File: config.mk
export PLATFORM = ihp-sg13g2
export DESIGN_NAME = time_set_ctrl_flat
export DESIGN_NICKNAME = d
export VERILOG_FILES = /design/src/rtl/time_set_ctrl_if.sv /design/src/rtl/time_set_ctrl.sv /design/src/flat_wrapper.sv
export SDC_FILE = /design/constraint.sdc
export NUM_CORES = 1
export LEC_CHECK = 0
export ABC_AREA = 1
export BUFFER_PORTS_ARGS = -buffer_cell sg13g2_buf_4
export CAP_MARGIN = 20
export CORE_UTILIZATION = 54
export CTS_CLUSTER_SIZE = 7
export DETAILED_ROUTE_END_ITERATION = 6
export PLACE_DENSITY = 0.84
export SYNTH_ARGS = -nofsm -noshare
export SYNTH_HDL_FRONTEND = slang
export SYNTH_SLANG_ARGS = --single-unit
File: constraint.sdc
create_clock -name clk -period 1.84 [get_ports clk]
set_input_delay 0.368 -clock clk [delete_from_list [all_inputs] [get_ports clk]]
set_output_delay 0.368 -clock clk [all_outputs]
set_load 0.01 [all_outputs]
File: src/rtl/time_set_ctrl_if.sv
// Signal bundle between the digital clock top level and the time/alarm setting front end.
// The top level (master) drives the keys and running time; the front end (slave) drives load, alarm and blink outputs.
interface time_set_ctrl_if;
    logic       key_mode;
    logic       key_up;
    logic       key_alarm;

    logic [3:0] cur_sec_ge;
    logic [2:0] cur_sec_shi;
    logic [3:0] cur_min_ge;
    logic [2:0] cur_min_shi;
    logic [3:0] cur_hour_ge;
    logic [1:0] cur_hour_shi;

    logic       set_time_finish;
    logic [3:0] set_sec_ge;
    logic [2:0] set_sec_shi;
    logic [3:0] set_min_ge;
    logic [2:0] set_min_shi;
    logic [3:0] set_hour_ge;
    logic [1:0] set_hour_shi;

    logic       clock_en;
    logic [3:0] clock_min_ge;
    logic [2:0] clock_min_shi;
    logic [3:0] clock_hour_ge;
    logic [1:0] clock_hour_shi;

    logic [2:0] blink_sel;
    logic       blink_on;

    modport master (
        output key_mode, key_up, key_alarm,
        output cur_sec_ge, cur_sec_shi, cur_min_ge, cur_min_shi, cur_hour_ge, cur_hour_shi,
        input  set_time_finish,
        input  set_sec_ge, set_sec_shi, set_min_ge, set_min_shi, set_hour_ge, set_hour_shi,
        input  clock_en, clock_min_ge, clock_min_shi, clock_hour_ge, clock_hour_shi,
        input  blink_sel, blink_on
    );

    modport slave (
        input  key_mode, key_up, key_alarm,
        input  cur_sec_ge, cur_sec_shi, cur_min_ge, cur_min_shi, cur_hour_ge, cur_hour_shi,
        output set_time_finish,
        output set_sec_ge, set_sec_shi, set_min_ge, set_min_shi, set_hour_ge, set_hour_shi,
        output clock_en, clock_min_ge, clock_min_shi, clock_hour_ge, clock_hour_shi,
        output blink_sel, blink_on
    );
endinterface

File: src/rtl/time_set_ctrl.sv
// Push-button front end for the digital clock: debounces three keys and runs the
// time/alarm edit state machine with BCD field stepping, idle timeout and blink control.
module time_set_ctrl #(
    parameter int DEBOUNCE_CYCLES = 1_000_000,
    parameter int BLINK_HALF      = 12_500_000,
    parameter int TIMEOUT_CYCLES  = 500_000_000
) (
    input  logic           clk,
    input  logic           rst_n,
    time_set_ctrl_if.slave bus
);

    localparam int DBW = $clog2(DEBOUNCE_CYCLES + 1);
    localparam int BLW = $clog2(BLINK_HALF + 1);
    localparam int TOW = $clog2(TIMEOUT_CYCLES + 1);

    localparam logic [DBW-1:0] DB_LAST = DBW'(DEBOUNCE_CYCLES - 1);
    localparam logic [BLW-1:0] BL_LAST = BLW'(BLINK_HALF - 1);
    localparam logic [TOW-1:0] TO_LAST = TOW'(TIMEOUT_CYCLES - 1);

    typedef enum logic [2:0] {
        S_RUN    = 3'd0,
        S_T_HOUR = 3'd1,
        S_T_MIN  = 3'd2,
        S_T_SEC  = 3'd3,
        S_A_HOUR = 3'd4,
        S_A_MIN  = 3'd5
    } state_t;

    state_t r_state;
    state_t w_stateNext;

    // Key vectors are indexed 0 = mode, 1 = up, 2 = alarm.
    logic [2:0]     w_keyRaw;
    logic [2:0]     r_sync1;
    logic [2:0]     r_sync2;
    logic [2:0]     r_stable;
    logic [2:0]     r_stableD;
    logic [2:0]     r_press;
    logic [DBW-1:0] r_dbCnt [3];

    logic w_evMode;
    logic w_evUp;
    logic w_evAlarm;
    logic w_anyPress;
    logic w_edit;
    logic w_timeout;

    // Packed BCD fields: hour {shi[1:0], ge[3:0]}, minute/second {shi[2:0], ge[3:0]}.
    logic [5:0] r_eHour,   w_eHour;
    logic [6:0] r_eMin,    w_eMin;
    logic [6:0] r_eSec,    w_eSec;
    logic [5:0] r_setHour, w_setHour;
    logic [6:0] r_setMin,  w_setMin;
    logic [6:0] r_setSec,  w_setSec;
    logic [5:0] r_almHour, w_almHour;
    logic [6:0] r_almMin,  w_almMin;
    logic       r_clockEn, w_clockEn;
    logic       r_setFinish, w_setFinish;

    logic [TOW-1:0] r_idle;
    logic [BLW-1:0] r_blinkCnt;
    logic           r_blinkOn;
    logic [2:0]     r_blinkSel;

    function automatic logic [5:0] incHour(input logic [5:0] hv);
        logic [1:0] shi;
        logic [3:0] ge;
        shi = hv[5:4];
        ge  = hv[3:0];
        if (shi == 2'd2 && ge == 4'd3)
            return 6'd0;
        else if (ge == 4'd9)
            return {shi + 2'd1, 4'd0};
        else
            return {shi, ge + 4'd1};
    endfunction

    function automatic logic [6:0] incMinSec(input logic [6:0] mv);
        logic [2:0] shi;
        logic [3:0] ge;
        shi = mv[6:4];
        ge  = mv[3:0];
        if (ge != 4'd9)
            return {shi, ge + 4'd1};
        else if (shi == 3'd5)
            return 7'd0;
        else
            return {shi + 3'd1, 4'd0};
    endfunction

    function automatic logic [2:0] selFor(input state_t st);
        case (st)
            S_T_HOUR, S_A_HOUR: return 3'b100;
            S_T_MIN,  S_A_MIN:  return 3'b010;
            S_T_SEC:            return 3'b001;
            default:            return 3'b000;
        endcase
    endfunction

    assign w_keyRaw = {bus.key_alarm, bus.key_up, bus.key_mode};

    // Press pulse comes one edge after the stable level falls, so it is fully registered.
    always_ff @(posedge clk or negedge rst_n) begin
        if (!rst_n) begin
            r_sync1   <= '1;
            r_sync2   <= '1;
            r_stable  <= '1;
            r_stableD <= '1;
            r_press   <= '0;
            for (int k = 0; k < 3; k++)
                r_dbCnt[k] <= '0;
        end else begin
            r_sync1   <= w_keyRaw;
            r_sync2   <= r_sync1;
            r_stableD <= r_stable;
            r_press   <= r_stableD & ~r_stable;
            for (int k = 0; k < 3; k++) begin
                if (r_sync2[k] == r_stable[k]) begin
                    r_dbCnt[k] <= '0;
                end else if (r_dbCnt[k] == DB_LAST) begin
                    r_stable[k] <= r_sync2[k];
                    r_dbCnt[k]  <= '0;
                end else begin
                    r_dbCnt[k] <= r_dbCnt[k] + DBW'(1);
                end
            end
        end
    end

    assign w_evMode   = r_press[0];
    assign w_evAlarm  = r_press[2] & ~r_press[0];
    assign w_evUp     = r_press[1] & ~r_press[0] & ~r_press[2];
    assign w_anyPress = |r_press;
    assign w_edit     = (r_state != S_RUN);
    assign w_timeout  = w_edit && !w_anyPress && (r_idle == TO_LAST);

    always_ff @(posedge clk or negedge rst_n) begin
        if (!rst_n)
            r_state <= S_RUN;
        else
            r_state <= w_stateNext;
    end

    always_comb begin
        w_stateNext = r_state;
        case (r_state)
            S_RUN: begin
                if (w_evMode)
                    w_stateNext = S_T_HOUR;
                else if (w_evAlarm)
                    w_stateNext = S_A_HOUR;
            end
            S_T_HOUR: if (w_evMode) w_stateNext = S_T_MIN;
            S_T_MIN:  if (w_evMode) w_stateNext = S_T_SEC;
            S_T_SEC:  if (w_evMode) w_stateNext = S_RUN;
            S_A_HOUR: begin
                if (w_evMode)
                    w_stateNext = S_A_MIN;
                else if (w_evAlarm)
                    w_stateNext = S_RUN;
            end
            S_A_MIN: begin
                if (w_evMode || w_evAlarm)
                    w_stateNext = S_RUN;
            end
            default: w_stateNext = S_RUN;
        endcase
        if (w_timeout)
            w_stateNext = S_RUN;
    end

    // A timeout has no press in its cycle, so none of the edits below can coincide with it.
    always_comb begin
        w_eHour     = r_eHour;
        w_eMin      = r_eMin;
        w_eSec      = r_eSec;
        w_setHour   = r_setHour;
        w_setMin    = r_setMin;
        w_setSec    = r_setSec;
        w_almHour   = r_almHour;
        w_almMin    = r_almMin;
        w_clockEn   = r_clockEn;
        w_setFinish = 1'b0;
        case (r_state)
            S_RUN: begin
                if (w_evMode) begin
                    w_eHour = {bus.cur_hour_shi, bus.cur_hour_ge};
                    w_eMin  = {bus.cur_min_shi, bus.cur_min_ge};
                    w_eSec  = {bus.cur_sec_shi, bus.cur_sec_ge};
                end else if (w_evAlarm) begin
                    w_eHour = r_almHour;
                    w_eMin  = r_almMin;
                end
            end
            S_T_HOUR: if (w_evUp) w_eHour = incHour(r_eHour);
            S_T_MIN:  if (w_evUp) w_eMin  = incMinSec(r_eMin);
            S_T_SEC: begin
                if (w_evUp) begin
                    w_eSec = incMinSec(r_eSec);
                end else if (w_evMode) begin
                    w_setHour   = r_eHour;
                    w_setMin    = r_eMin;
                    w_setSec    = r_eSec;
                    w_setFinish = 1'b1;
                end
            end
            S_A_HOUR: begin
                if (w_evUp)
                    w_eHour = incHour(r_eHour);
                else if (w_evAlarm)
                    w_clockEn = 1'b0;
            end
            S_A_MIN: begin
                if (w_evUp) begin
                    w_eMin = incMinSec(r_eMin);
                end else if (w_evMode) begin
                    w_almHour = r_eHour;
                    w_almMin  = r_eMin;
                    w_clockEn = 1'b1;
                end else if (w_evAlarm) begin
                    w_clockEn = 1'b0;
                end
            end
            default: ;
        endcase
    end

    always_ff @(posedge clk or negedge rst_n) begin
        if (!rst_n) begin
            r_eHour     <= '0;
            r_eMin      <= '0;
            r_eSec      <= '0;
            r_setHour   <= '0;
            r_setMin    <= '0;
            r_setSec    <= '0;
            r_almHour   <= '0;
            r_almMin    <= '0;
            r_clockEn   <= 1'b0;
            r_setFinish <= 1'b0;
        end else begin
            r_eHour     <= w_eHour;
            r_eMin      <= w_eMin;
            r_eSec      <= w_eSec;
            r_setHour   <= w_setHour;
            r_setMin    <= w_setMin;
            r_setSec    <= w_setSec;
            r_almHour   <= w_almHour;
            r_almMin    <= w_almMin;
            r_clockEn   <= w_clockEn;
            r_setFinish <= w_setFinish;
        end
    end

    // Idle and blink counters restart on every state entry; blink_sel follows the next state so it lines up with it.
    always_ff @(posedge clk or negedge rst_n) begin
        if (!rst_n) begin
            r_idle     <= '0;
            r_blinkCnt <= '0;
            r_blinkOn  <= 1'b0;
            r_blinkSel <= 3'b000;
        end else begin
            r_blinkSel <= selFor(w_stateNext);
            if (w_stateNext == S_RUN) begin
                r_idle     <= '0;
                r_blinkCnt <= '0;
                r_blinkOn  <= 1'b0;
            end else if (w_stateNext != r_state) begin
                r_idle     <= '0;
                r_blinkCnt <= '0;
                r_blinkOn  <= 1'b1;
            end else begin
                r_idle <= w_anyPress ? '0 : r_idle + TOW'(1);
                if (r_blinkCnt == BL_LAST) begin
                    r_blinkCnt <= '0;
                    r_blinkOn  <= ~r_blinkOn;
                end else begin
                    r_blinkCnt <= r_blinkCnt + BLW'(1);
                end
            end
        end
    end

    assign bus.set_time_finish = r_setFinish;
    assign bus.set_hour_shi    = r_setHour[5:4];
    assign bus.set_hour_ge     = r_setHour[3:0];
    assign bus.set_min_shi     = r_setMin[6:4];
    assign bus.set_min_ge      = r_setMin[3:0];
    assign bus.set_sec_shi     = r_setSec[6:4];
    assign bus.set_sec_ge      = r_setSec[3:0];
    assign bus.clock_en        = r_clockEn;
    assign bus.clock_hour_shi  = r_almHour[5:4];
    assign bus.clock_hour_ge   = r_almHour[3:0];
    assign bus.clock_min_shi   = r_almMin[6:4];
    assign bus.clock_min_ge    = r_almMin[3:0];
    assign bus.blink_sel       = r_blinkSel;
    assign bus.blink_on        = r_blinkOn;

endmodule

File: src/flat_wrapper.sv
// flat-port wrapper written by rule: the top's interface ports become plain ports
module time_set_ctrl_flat 
#(
    parameter int DEBOUNCE_CYCLES = 1_000_000,
    parameter int BLINK_HALF      = 12_500_000,
    parameter int TIMEOUT_CYCLES  = 500_000_000
)
  (clk, rst_n, bus_key_mode, bus_key_up, bus_key_alarm, bus_cur_sec_ge, bus_cur_sec_shi, bus_cur_min_ge, bus_cur_min_shi, bus_cur_hour_ge, bus_cur_hour_shi, bus_set_time_finish, bus_set_sec_ge, bus_set_sec_shi, bus_set_min_ge, bus_set_min_shi, bus_set_hour_ge, bus_set_hour_shi, bus_clock_en, bus_clock_min_ge, bus_clock_min_shi, bus_clock_hour_ge, bus_clock_hour_shi, bus_blink_sel, bus_blink_on);
  time_set_ctrl_if bus_i ();
  input  logic clk;
  input  logic rst_n;
  input wire logic [$bits(bus_i.key_mode)-1:0] bus_key_mode;
  input wire logic [$bits(bus_i.key_up)-1:0] bus_key_up;
  input wire logic [$bits(bus_i.key_alarm)-1:0] bus_key_alarm;
  input wire logic [$bits(bus_i.cur_sec_ge)-1:0] bus_cur_sec_ge;
  input wire logic [$bits(bus_i.cur_sec_shi)-1:0] bus_cur_sec_shi;
  input wire logic [$bits(bus_i.cur_min_ge)-1:0] bus_cur_min_ge;
  input wire logic [$bits(bus_i.cur_min_shi)-1:0] bus_cur_min_shi;
  input wire logic [$bits(bus_i.cur_hour_ge)-1:0] bus_cur_hour_ge;
  input wire logic [$bits(bus_i.cur_hour_shi)-1:0] bus_cur_hour_shi;
  output wire logic [$bits(bus_i.set_time_finish)-1:0] bus_set_time_finish;
  output wire logic [$bits(bus_i.set_sec_ge)-1:0] bus_set_sec_ge;
  output wire logic [$bits(bus_i.set_sec_shi)-1:0] bus_set_sec_shi;
  output wire logic [$bits(bus_i.set_min_ge)-1:0] bus_set_min_ge;
  output wire logic [$bits(bus_i.set_min_shi)-1:0] bus_set_min_shi;
  output wire logic [$bits(bus_i.set_hour_ge)-1:0] bus_set_hour_ge;
  output wire logic [$bits(bus_i.set_hour_shi)-1:0] bus_set_hour_shi;
  output wire logic [$bits(bus_i.clock_en)-1:0] bus_clock_en;
  output wire logic [$bits(bus_i.clock_min_ge)-1:0] bus_clock_min_ge;
  output wire logic [$bits(bus_i.clock_min_shi)-1:0] bus_clock_min_shi;
  output wire logic [$bits(bus_i.clock_hour_ge)-1:0] bus_clock_hour_ge;
  output wire logic [$bits(bus_i.clock_hour_shi)-1:0] bus_clock_hour_shi;
  output wire logic [$bits(bus_i.blink_sel)-1:0] bus_blink_sel;
  output wire logic [$bits(bus_i.blink_on)-1:0] bus_blink_on;
  assign bus_i.key_mode = bus_key_mode;
  assign bus_i.key_up = bus_key_up;
  assign bus_i.key_alarm = bus_key_alarm;
  assign bus_i.cur_sec_ge = bus_cur_sec_ge;
  assign bus_i.cur_sec_shi = bus_cur_sec_shi;
  assign bus_i.cur_min_ge = bus_cur_min_ge;
  assign bus_i.cur_min_shi = bus_cur_min_shi;
  assign bus_i.cur_hour_ge = bus_cur_hour_ge;
  assign bus_i.cur_hour_shi = bus_cur_hour_shi;
  assign bus_set_time_finish = bus_i.set_time_finish;
  assign bus_set_sec_ge = bus_i.set_sec_ge;
  assign bus_set_sec_shi = bus_i.set_sec_shi;
  assign bus_set_min_ge = bus_i.set_min_ge;
  assign bus_set_min_shi = bus_i.set_min_shi;
  assign bus_set_hour_ge = bus_i.set_hour_ge;
  assign bus_set_hour_shi = bus_i.set_hour_shi;
  assign bus_clock_en = bus_i.clock_en;
  assign bus_clock_min_ge = bus_i.clock_min_ge;
  assign bus_clock_min_shi = bus_i.clock_min_shi;
  assign bus_clock_hour_ge = bus_i.clock_hour_ge;
  assign bus_clock_hour_shi = bus_i.clock_hour_shi;
  assign bus_blink_sel = bus_i.blink_sel;
  assign bus_blink_on = bus_i.blink_on;
  time_set_ctrl #(.DEBOUNCE_CYCLES(DEBOUNCE_CYCLES), .BLINK_HALF(BLINK_HALF), .TIMEOUT_CYCLES(TIMEOUT_CYCLES)) u_core (.clk(clk), .rst_n(rst_n), .bus(bus_i));
endmodule
==> metrics.yaml, run 1 <==
path_cells: "nand2_2, nor3_2, nand4_1, buf_2, nor3_2, nand4_1, nor3_2, nand4_1, buf_2, nor3_2, buf_1, nand4_1, nand2_1, nor2b_2"
syn_nets: 995
p_per_area_nw_per_um2: 492
worstSetupEndpointType: "flop"
cts_tree: "built"
violations: "max-fanout violations"
vias: 7239
tns_ps: 0
clockRootBuffer: "buf_8"
clkTransAtPathRegs_ps: 30
io_pins: 64
placed_cell_area_um2: 17300
antenna_found_initial: 0
cp_slowest_stage_delay_ps: 190
crit_slowest_cell: "dfrbpq_2"
slew_viol_final: 0
fp.coreArea_um2: 28400
metal3RoutedLength_um: 10900
ir_drop_mv: 12.1
synth-seq-cells: 190
static-leakage-power_nw: 715
io_buffers: 63
drv_fanout: 1
final_nets: 1228
tap_cells: 0
place_hpwl_um: 18500
ys_types: 29
fin_area_um2: 19300
hold_violations: 0
critPathKind: "flop to flop"
totalPowerFinal_w: 0.00949
critical_path_required_ps: 2100
run_status: "finished with violations"
post-route-drc-count: 0
wirelength_um: 26600
cap_violations: 0
area_delta_synth_final_pct: 21.9
worst_ep_arrival_time_ps: 2040
grt.total_usage_pct: 8.21
drive_above_1_share_pct: 17.2
fin_worst_skew_ps: 8.38
synth_area_um2: 15800
globalplace.congestion: 0.451
dieArea_um2: 42500
fillCellCount: 1233
ant_nets: 0
period_minus_slack_ps: 1790
clock_latency_ps: 370
metal2_length_um: 14500
cts_sinks: 190
max_freq_ghz: 0.560
worst_pin_slew_ps: 337
synth_top_flop_cell: "dfrbpq_1"
synth_compound_area_share_pct: 6.50
antennaDiodeCount: 0
initial_utilization_pct: 55.7
synth-seq-area-share_pct: 58.8
fp-row-count: 44
vias_per_cell: 6.02
numCtsBuffers: 49
synthSimpleGateAreaFrac_pct: 26.7
synthCells: 970
critical-path-top-delay-family: "simple AND/OR/NAND/NOR gates"
worst-path-buf-inv: 3
dr.pass1.iters: 5
grt_overflow: 0
finalSetupViolCount: 0
worstPathMaxFanout: 4
startpoint_type: "flop"
holdWs_ps: 116
fin_crit_sh_pct: 97.1
clockBufferDepth: 3
die_y_um: 206
dr.first_iter.drc_count: 412
cts_htree_levels: 5
syn_avg_cell_area_um2: 16.3
ff2ff_setup_slack_ps: 50
metal4_length_um: 1150
wl_per_cell_um: 22.1
synth_comb_area_leader: "simple AND/OR/NAND/NOR gates"
yosys_warnings: 1
cts_hold_buf: 0
grt_max_degree: 17
grt_pass1_wl_um: 42200
slew_headroom_pct: 86.5
die_x_um: 206
synthXorXnorAreaFrac_pct: 0.825
synth_mux_area_share_pct: 1.60
rsz0062_at_grt: "yes"
hp-class: "primary input to flop"
grt_pass1_vias: 6971
[sequential cells by signal, indices dropped and copies added, names as in the netlist, 6 cells and up]
signal             flops
u_core.r_almHour       6
u_core.r_eMin          7
u_core.r_setHour       6
u_core.r_setSec        7
u_core.r_eHour         6
u_core.r_setMin        7
u_core.r_eSec          7
u_core.r_almMin        7
u_core.r_blinkCnt     24
u_core.r_dbCnt        60
u_core.r_idle         29
[final timing paths]
kind,from,endpoint,cells after the start
hold reg to reg,u_core.r_sync1[2],u_core.r_sync2[2],0
setup reg to reg,u_core.r_idle[0],u_core.r_idle[28],14
max in group asynchronous,rst_n,u_core.r_blinkCnt[4],4
min in group asynchronous,rst_n,u_core.r_idle[27],2
setup / recovery,u_core.r_idle[0],u_core.r_idle[28],14
hold / removal,bus_key_alarm,u_core.r_sync1[2],2
[repair_timing]
action	CTS	global route
resized for setup	5	44
setup endpoints to repair	24	66
pin swaps	9	19
setup buffers	22	30
[cell type report]
type                            instances  area [um^2]  area share [%]
Timing Repair Buffer                  200         1940            10.1
Inverter                              138          758            3.93
Multi-Input combinational cell        624         5770            29.9
Sequential cell                       190         9320            48.3
Clock buffer                           49         1500            7.79
Clock inverter                          2         10.9          0.0564
[layout by cell type (no fill, tap or decap)]
cell type / n
a22oi_1: 16
nand4_1: 17
xor2_1: 5
a21oi_1: 44
nor2_2: 8
nand2_2: 31
nor3_2: 11
buf_1: 125
nor4_2: 3
a21o_1: 2
nand3_1: 16
xnor2_1: 4
nand2_1: 77
o21ai_1: 46
and2_1: 3
nor3_1: 107
buf_4: 65
buf_8: 33
buf_2: 10
dfrbpq_1: 183
nor4_1: 13
inv_1: 136
nor2b_1: 12
nand2b_1: 10
nor2b_2: 19
dfrbpq_2: 7
nand3b_1: 1
inv_2: 4
buf_16: 16
mux2_1: 14
a221oi_1: 1
nor2_1: 161
and3_1: 3
[worst register-to-register path: cells and delay by family, from the launching register on]
kind | cells | stage delay (ps)
flip-flops | 1 | 190
AND/OR/NAND/NOR | 11 | 1130
buffers and inverters | 3 | 340
[where the power goes]
group	switching (W)	internal (W)
sequential	0.00000733	0.00555
clock	0.00122	0.00258
combinational	0.0000809	0.0000474
total	0.00131	0.00818
[per-layer routing]
layer | vias up | share of wire [%] | global-route usage, %
Metal1 | 3809 | - | -
Metal2 | 3216 | 55 | 21.4
Metal3 | 210 | 41 | 12.3
Metal4 | 4 | 4.3 | 0.0522
Metal5 | - | 0.053 | 0
[stage by stage]
step                      std cells  utilization, %  setup WS (ps)
after global routing           1203            67.9           -117
final                          1203            67.9           53.0
after CTS                      1175            66.7          -27.3
after global placement         1102            60.8           32.9
after detailed placement       1102            60.8          -73.3
after floorplan                 970               -            133
[Yosys cell counts (14+ instances only)]
cell / n / area, um^2
nor2b_2: 14 / 178
nor2b_1: 17 / 154
dfrbpq_1: 190 / 9310
o21ai_1: 46 / 417
nor3_1: 108 / 980
a22oi_1: 16 / 174
nor4_1: 14 / 152
nand2_1: 99 / 719
buf_1: 16 / 116
nand4_1: 17 / 185
mux2_1: 14 / 254
a21oi_1: 44 / 399
nand3_1: 16 / 145
inv_1: 137 / 746
nor2_1: 166 / 1200
[cell families (layout without fill, tap and decap cells)]
kind of cell | Yosys count | count (layout)
buffers and inverters | 156 | 389
XOR/XNOR | 9 | 9
AO/OA/AOI/OAI | 109 | 109
AND/OR/NAND/NOR | 492 | 492
flip-flops | 190 | 190
multiplexers | 14 | 14
Note: power is estimated with default switching activity, not from simulation.
==> run 2, diff against run 1 <==
--- a/config.mk
+++ b/config.mk
@@ -8,10 +8,12 @@
 export ABC_AREA = 1
 export BUFFER_PORTS_ARGS = -buffer_cell sg13g2_buf_4
 export CAP_MARGIN = 20
-export CORE_UTILIZATION = 54
+export CORE_UTILIZATION = 59
 export CTS_CLUSTER_SIZE = 7
 export DETAILED_ROUTE_END_ITERATION = 6
-export PLACE_DENSITY = 0.84
+export PLACE_DENSITY = 0.87
+export SKIP_CTS_REPAIR_TIMING = 1
+export SLEW_MARGIN = 15
 export SYNTH_ARGS = -nofsm -noshare
 export SYNTH_HDL_FRONTEND = slang
 export SYNTH_SLANG_ARGS = --single-unit
==> constraint.sdc (replaced) <==
create_clock -name clk -period 1.9 [get_ports clk]
set_input_delay 0.38 -clock clk [delete_from_list [all_inputs] [get_ports clk]]
set_output_delay 0.38 -clock clk [all_outputs]
set_load 0.01 [all_outputs]
==> run 2 against run 1 <==
The run ends with max-fanout violations, negative setup slack unresolved. Register-to-register slack got worse by 240 ps. Core utilization rose by 7.9 points. Design area rose by 1.7%. Via count rose by 7.8%. Cell count rose by 3.2%. Non-clock buffer count rose by 38. Clock power fell by 2%.
==> metrics.yaml, run 2 (synthesized netlist as in run 1, its figures left out) <==
run_status: "finished with violations"
violations: "max-fanout violations, negative setup slack"
dr.pass1.iters: 5
place_hpwl_um: 18900
numCtsBuffers: 49
placed_cell_area_um2: 17100
setup_ws_ps: -187
multi_input_area_um2: 5820
power.switching_w: 0.00132
ir_drop_mv: 11.0
clockBufferDepth: 3
worst_ep_arrival_time_ps: 2340
fin_worst_skew_ps: 5.95
worstHoldPathCells: 2
top_register: "u_core.r_dbCnt"
p_per_area_nw_per_um2: 471
crit_slowest_cell: "nand4_1"
worstSetupStartpoint: "u_core.r_blinkCnt[1]"
cap_violations: 0
largest_register_ffs: 60
die_y_um: 199
antenna_found_initial: 0
slew_viol_final: 0
r2r_cells: 12
tap_cells: 0
p_comb_share_pct: 1.4
r2r_start: "u_core.r_blinkCnt[1]"
metal2_length_um: 16800
vias: 7806
critical-path-top-delay-family: "simple AND/OR/NAND/NOR gates"
dr.first_iter.drc_count: 528
r2r-end: "u_core.r_blinkCnt[23]"
worstPathMaxFanout: 5
cp_slowest_stage_delay_ps: 230
metal3RoutedLength_um: 11700
cts_htree_levels: 5
post-route-drc-count: 0
holdWs_ps: 129
rsz0062_at_grt: "yes"
final_common_cell: "dfrbpq_1"
startpoint_type: "flop"
swShare_pct: 14.3
critical_path_required_ps: 2150
fp-row-count: 42
initial_utilization_pct: 61.1
path_cells: "nand2_2, nor3_2, nand4_1, nor3_2, nand4_1, nor3_2, nand4_1, buf_2, nor3_2, nand4_1, nand2_1, nor2b_2"
wl_per_cell_um: 24.6
antennaDiodeCount: 0
final_nets: 1266
drv_fanout: 1
slew_headroom_pct: 86.4
grt_pass1_wl_um: 43700
io_buffers: 63
p_int_w: 0.00792
finalSetupViolCount: 10
worst_pin_slew_ps: 341
worst-path-buf-inv: 1
clkTransAtPathRegs_ps: 30
wirelength_um: 30500
static-leakage-power_nw: 555
period_minus_slack_ps: 2090
critPathKind: "flop to flop"
max_freq_ghz: 0.479
metal4_length_um: 2090
grt_pass1_vias: 7118
hp-start: "bus_key_up"
grt.total_usage_pct: 9.13
vias_per_cell: 6.29
grt_max_degree: 17
clockRootBuffer: "buf_8"
cts_sinks: 190
fin_area_um2: 19600
fillCellCount: 955
grt_overflow: 0
tns_ps: -581
globalplace.congestion: 0.453
reg_top3: "u_core.r_dbCnt (60), u_core.r_idle (29), u_core.r_blinkCnt (24)"
io_pins: 64
sequentialPowerShare_pct: 58.3
cts_tree: "built"
regArea_um2: 9330
final_cell_mix: "180 x dfrbpq_1, 161 x buf_1, 159 x nor2_1"
hp-class: "primary input to flop"
place_ws_ps: -135
worstSetupEndpointType: "flop"
clock_latency_ps: 370
worstSetupPathDepth: 12
fin_crit_sh_pct: 110
die_x_um: 199
fin_util_pct: 75.8
ant_nets: 0
holdPathEnd: "u_core.r_sync1[1]"
drive_above_1_share_pct: 17.9
fp.coreArea_um2: 25900
ff2ff_setup_slack_ps: -190
hold_violations: 0
area_delta_synth_final_pct: 24.0
dieArea_um2: 39500
p_clk_share_pct: 40.4
[run 2: changes by cell type in the layout (fill, tap and decap cells not counted), sizes merged]
cell  change
buf      +38
[run 2: cell type report]
| class | count | share of cell area (%) |
|---|---|---|
| sequential | 190 | 47.5 |
| multi-input combinational | 624 | 29.6 |
| timing repair buffer | 238 | 11.3 |
| clock buffer | 49 | 7.66 |
| inverter | 138 | 3.88 |
| clock inverter | 2 | 0.0554 |
[run 2: routing by layer]
layer   share of wire (%)  GRT usage [%]  vias to the layer above
Metal1                  -              -                     3889
Metal2                 55           24.2                     3542
Metal3                 38           13.2                      370
Metal4                6.9          0.324                        5
Metal5              0.065              0                        -
[run 2: worst max path at each step]
stage          slack (ps)                     to
6_report             -190  u_core.r_blinkCnt[23]
5_1_grt              -330  u_core.r_blinkCnt[23]
3_3_place_gp           50     u_core.r_dbCnt[39]
4_1_cts              -150     u_core.r_dbCnt[19]
3_5_place_dp         -130     u_core.r_dbCnt[19]
2_1_floorplan         190      u_core.r_idle[28]
[run 2: power groups by stage]
stage / logic (W) / clock network (W) / registers, W
6_report: 0.000126 / 0.00373 / 0.00539
3_5_place_dp: 0.000123 / 0 / 0.00543
2_1_floorplan: 0.0000225 / 0 / 0.00543
3_3_place_gp: 0.000120 / 0 / 0.00543
4_1_cts: 0.000125 / 0.00373 / 0.00538
5_1_grt: 0.000137 / 0.00393 / 0.00538
[run 2: per-stage QoR]
| stage | total power (W) | cells |
|---|---|---|
| 2_1_floorplan | 0.00545 | 970 |
| 5_1_grt | 0.00945 | 1241 |
| 3_3_place_gp | 0.00555 | 1087 |
| 3_5_place_dp | 0.00555 | 1087 |
| 6_report | 0.00924 | 1241 |
| 4_1_cts | 0.00924 | 1138 |
==> run 3, diff against run 2 <==
--- a/config.mk
+++ b/config.mk
@@ -5,13 +5,13 @@
 export SDC_FILE = /design/constraint.sdc
 export NUM_CORES = 1
 export LEC_CHECK = 0
-export ABC_AREA = 1
 export BUFFER_PORTS_ARGS = -buffer_cell sg13g2_buf_4
 export CAP_MARGIN = 20
-export CORE_UTILIZATION = 59
+export CORE_MARGIN = 25
+export CORE_UTILIZATION = 55
 export CTS_CLUSTER_SIZE = 7
 export DETAILED_ROUTE_END_ITERATION = 6
-export PLACE_DENSITY = 0.87
+export PLACE_DENSITY = 0.82
 export SKIP_CTS_REPAIR_TIMING = 1
 export SLEW_MARGIN = 15
 export SYNTH_ARGS = -nofsm -noshare
==> run 3 against run 2 <==
The run ends with max-fanout violations unresolved. Sequential power is essentially flat. Sequential share of layout area grew 0.18 points. Cell count fell by 14%. Global-route usage shrank 2.1 points. Combinational power up 4%. Via count fell by 13%. Critical path depth decreased by 4. Worst setup slack better by 540 ps. Largest cell class unchanged. Highest routed layer unchanged.
==> metrics.yaml, run 3 <==
fin_crit_sh_pct: 81.7
clockRootBuffer: "buf_8"
globalplace.congestion: 0.524
drv_fanout: 1
reg_top3: "u_core.r_dbCnt (60), u_core.r_idle (29), u_core.r_blinkCnt (24)"
largest_register_ffs: 60
netlist_top_cells_count: "190 x dfrbpq_1, 130 x nor2_1, 63 x xor2_1, 50 x xnor2_1, 48 x mux2_1"
final_nets: 1090
place_ws_ps: 343
synth_area_um2: 17100
cts_sinks: 190
die_x_um: 226
yosys_warnings: 1
worst_pin_slew_ps: 372
fillCellCount: 1416
synth_area_leaders: "dfrbpq_1 54%, nor2_1 5.5%, xor2_1 5.3%"
area_delta_synth_final_pct: 14.2
finalSetupViolCount: 0
grt_util_metal4_pct: 0
antennaDiodeCount: 0
worstSetupEndpointType: "flop"
cap_violations: 0
slew_headroom_pct: 85.2
synth-seq-cells: 190
violations: "max-fanout violations"
hold_violations: 0
worst_ep_arrival_time_ps: 1800
critPathKind: "flop to flop"
multi_input_area_um2: 6990
io_pins: 64
grtUsagemetal3_pct: 10.4
io_buffers: 63
final_common_cell: "dfrbpq_1"
tap_cells: 0
numCtsBuffers: 49
vias_per_cell: 6.35
top_usage_layer: "Metal2"
vias: 6766
synth-seq-area-share_pct: 54.4
drive_above_1_share_pct: 12.2
worstPathMaxFanout: 8
tns_ps: 0
period_minus_slack_ps: 1550
static-leakage-power_nw: 825
fin_util_pct: 63.9
clockBufferDepth: 3
grt_overflow: 0
grtUsagemetal2_pct: 18.8
regArea_um2: 9310
fp.coreArea_um2: 30500
antenna_found_initial: 0
syn_nets: 964
p_per_area_nw_per_um2: 473
synth.most_common_cell: "dfrbpq_1"
wirelength_um: 26900
fin_worst_skew_ps: 7.27
die_y_um: 226
dr.first_iter.drc_count: 350
synth_top_flop_cell: "dfrbpq_1"
hp-class: "primary input to flop"
startpoint_type: "flop"
run_status: "finished with violations"
fp-row-count: 46
final_cell_mix: "190 x dfrbpq_1, 130 x nor2_1, 74 x buf_1"
ir_drop_mv: 20.4
fin_area_um2: 19500
post-route-drc-count: 0
place_hpwl_um: 19900
cts_tree: "built"
grt_max_degree: 17
synth_top_area_share_pct: 54.4
cts_htree_levels: 5
max_freq_ghz: 0.645
clkTransAtPathRegs_ps: 30
ant_nets: 0
clock_latency_ps: 380
wl_per_cell_um: 25.2
initial_utilization_pct: 56.0
rsz0062_at_grt: "no"
setup_ws_ps: 349
ys_types: 33
slew_viol_final: 0
grt.total_usage_pct: 7.07
dr.pass1.iters: 4
dieArea_um2: 51200
critical_path_required_ps: 2150
grt_pass1_vias: 6942
top_register: "u_core.r_dbCnt"
syn_avg_cell_area_um2: 18.2
grt_pass1_wl_um: 43600
synth.largest_area_cell: "dfrbpq_1"
placed_cell_area_um2: 18000
synthCells: 939
==> run 3: cell types whose count changed in the layout (fill, tap and decap cells not counted), moves of 22 or more <==
cell / delta
nor3_1: -86
nand2_2: -28
buf_1: -87
xor2_1: +58
xnor2_1: +46
nand3_1: +28
nand4_1: +22
nor2_1: -29
nand2_1: -32
inv_1: -95
mux2_1: +34
==> run 3: area by class of cell <==
class                           count  share of cell area [%]
Clock buffer                       49                    7.70
Timing Repair Buffer              142                    7.74
Multi-Input combinational cell    645                    35.8
Inverter                           37                    1.03
Clock inverter                      2                  0.0557
Sequential cell                   190                    47.7
==> run 3: kinds of logic after synthesis <==
group                  synth area share [%]
buffers and inverters                  4.67
multiplexers                           5.09
flip-flops                             54.4
AO/OA/AOI/OAI                          5.29
AND/OR/NAND/NOR                        20.9
XOR/XNOR                               9.59
==> run 3: routing by layer <==
layer | vias to the layer above | routed length, um
Metal1 | 3593 | -
Metal2 | 3079 | 15300
Metal3 | 91 | 11200
Metal4 | 3 | 377
Metal5 | - | 20
==> run 3: critical path, stage by stage (launching register included) <==
cell      delay (ps)
dfrbpq_1         250
buf_1            190
buf_1            170
nor2_1            70
or2_1            120
a21oi_1           90
nand3_1          250
buf_1            200
nor2_1            80
==> run 3: metrics by stage <==
step           instances  hold WS, ps  total power, W
2_1_floorplan        939          184         0.00548
5_1_grt             1065          100         0.00944
4_1_cts             1065          107         0.00926
3_3_place_gp        1013          185         0.00557
3_5_place_dp        1014          186         0.00558
6_report            1065          128         0.00923
==> run 3: final timing paths <==
| path | from | end | slack [ps] | cells after the start |
|---|---|---|---|---|
| max | u_core.r_state[1] | u_core.r_blinkCnt[18] | 350 | 8 |
| min | bus_key_mode | u_core.r_sync1[0] | 130 | 2 |
| max reg2reg | u_core.r_state[1] | u_core.r_blinkCnt[18] | 350 | 8 |
| min reg2reg | u_core.r_sync1[1] | u_core.r_sync2[1] | 190 | 0 |
| max in group asynchronous | rst_n | u_core.r_setSec[5] | 1030 | 4 |
| min in group asynchronous | rst_n | u_core.r_blinkCnt[4] | 240 | 1 |
==> run 3: power by group <==
group          switching [W]  internal [W]
registers          0.0000138       0.00539
clock network        0.00120       0.00250
logic              0.0000795     0.0000518
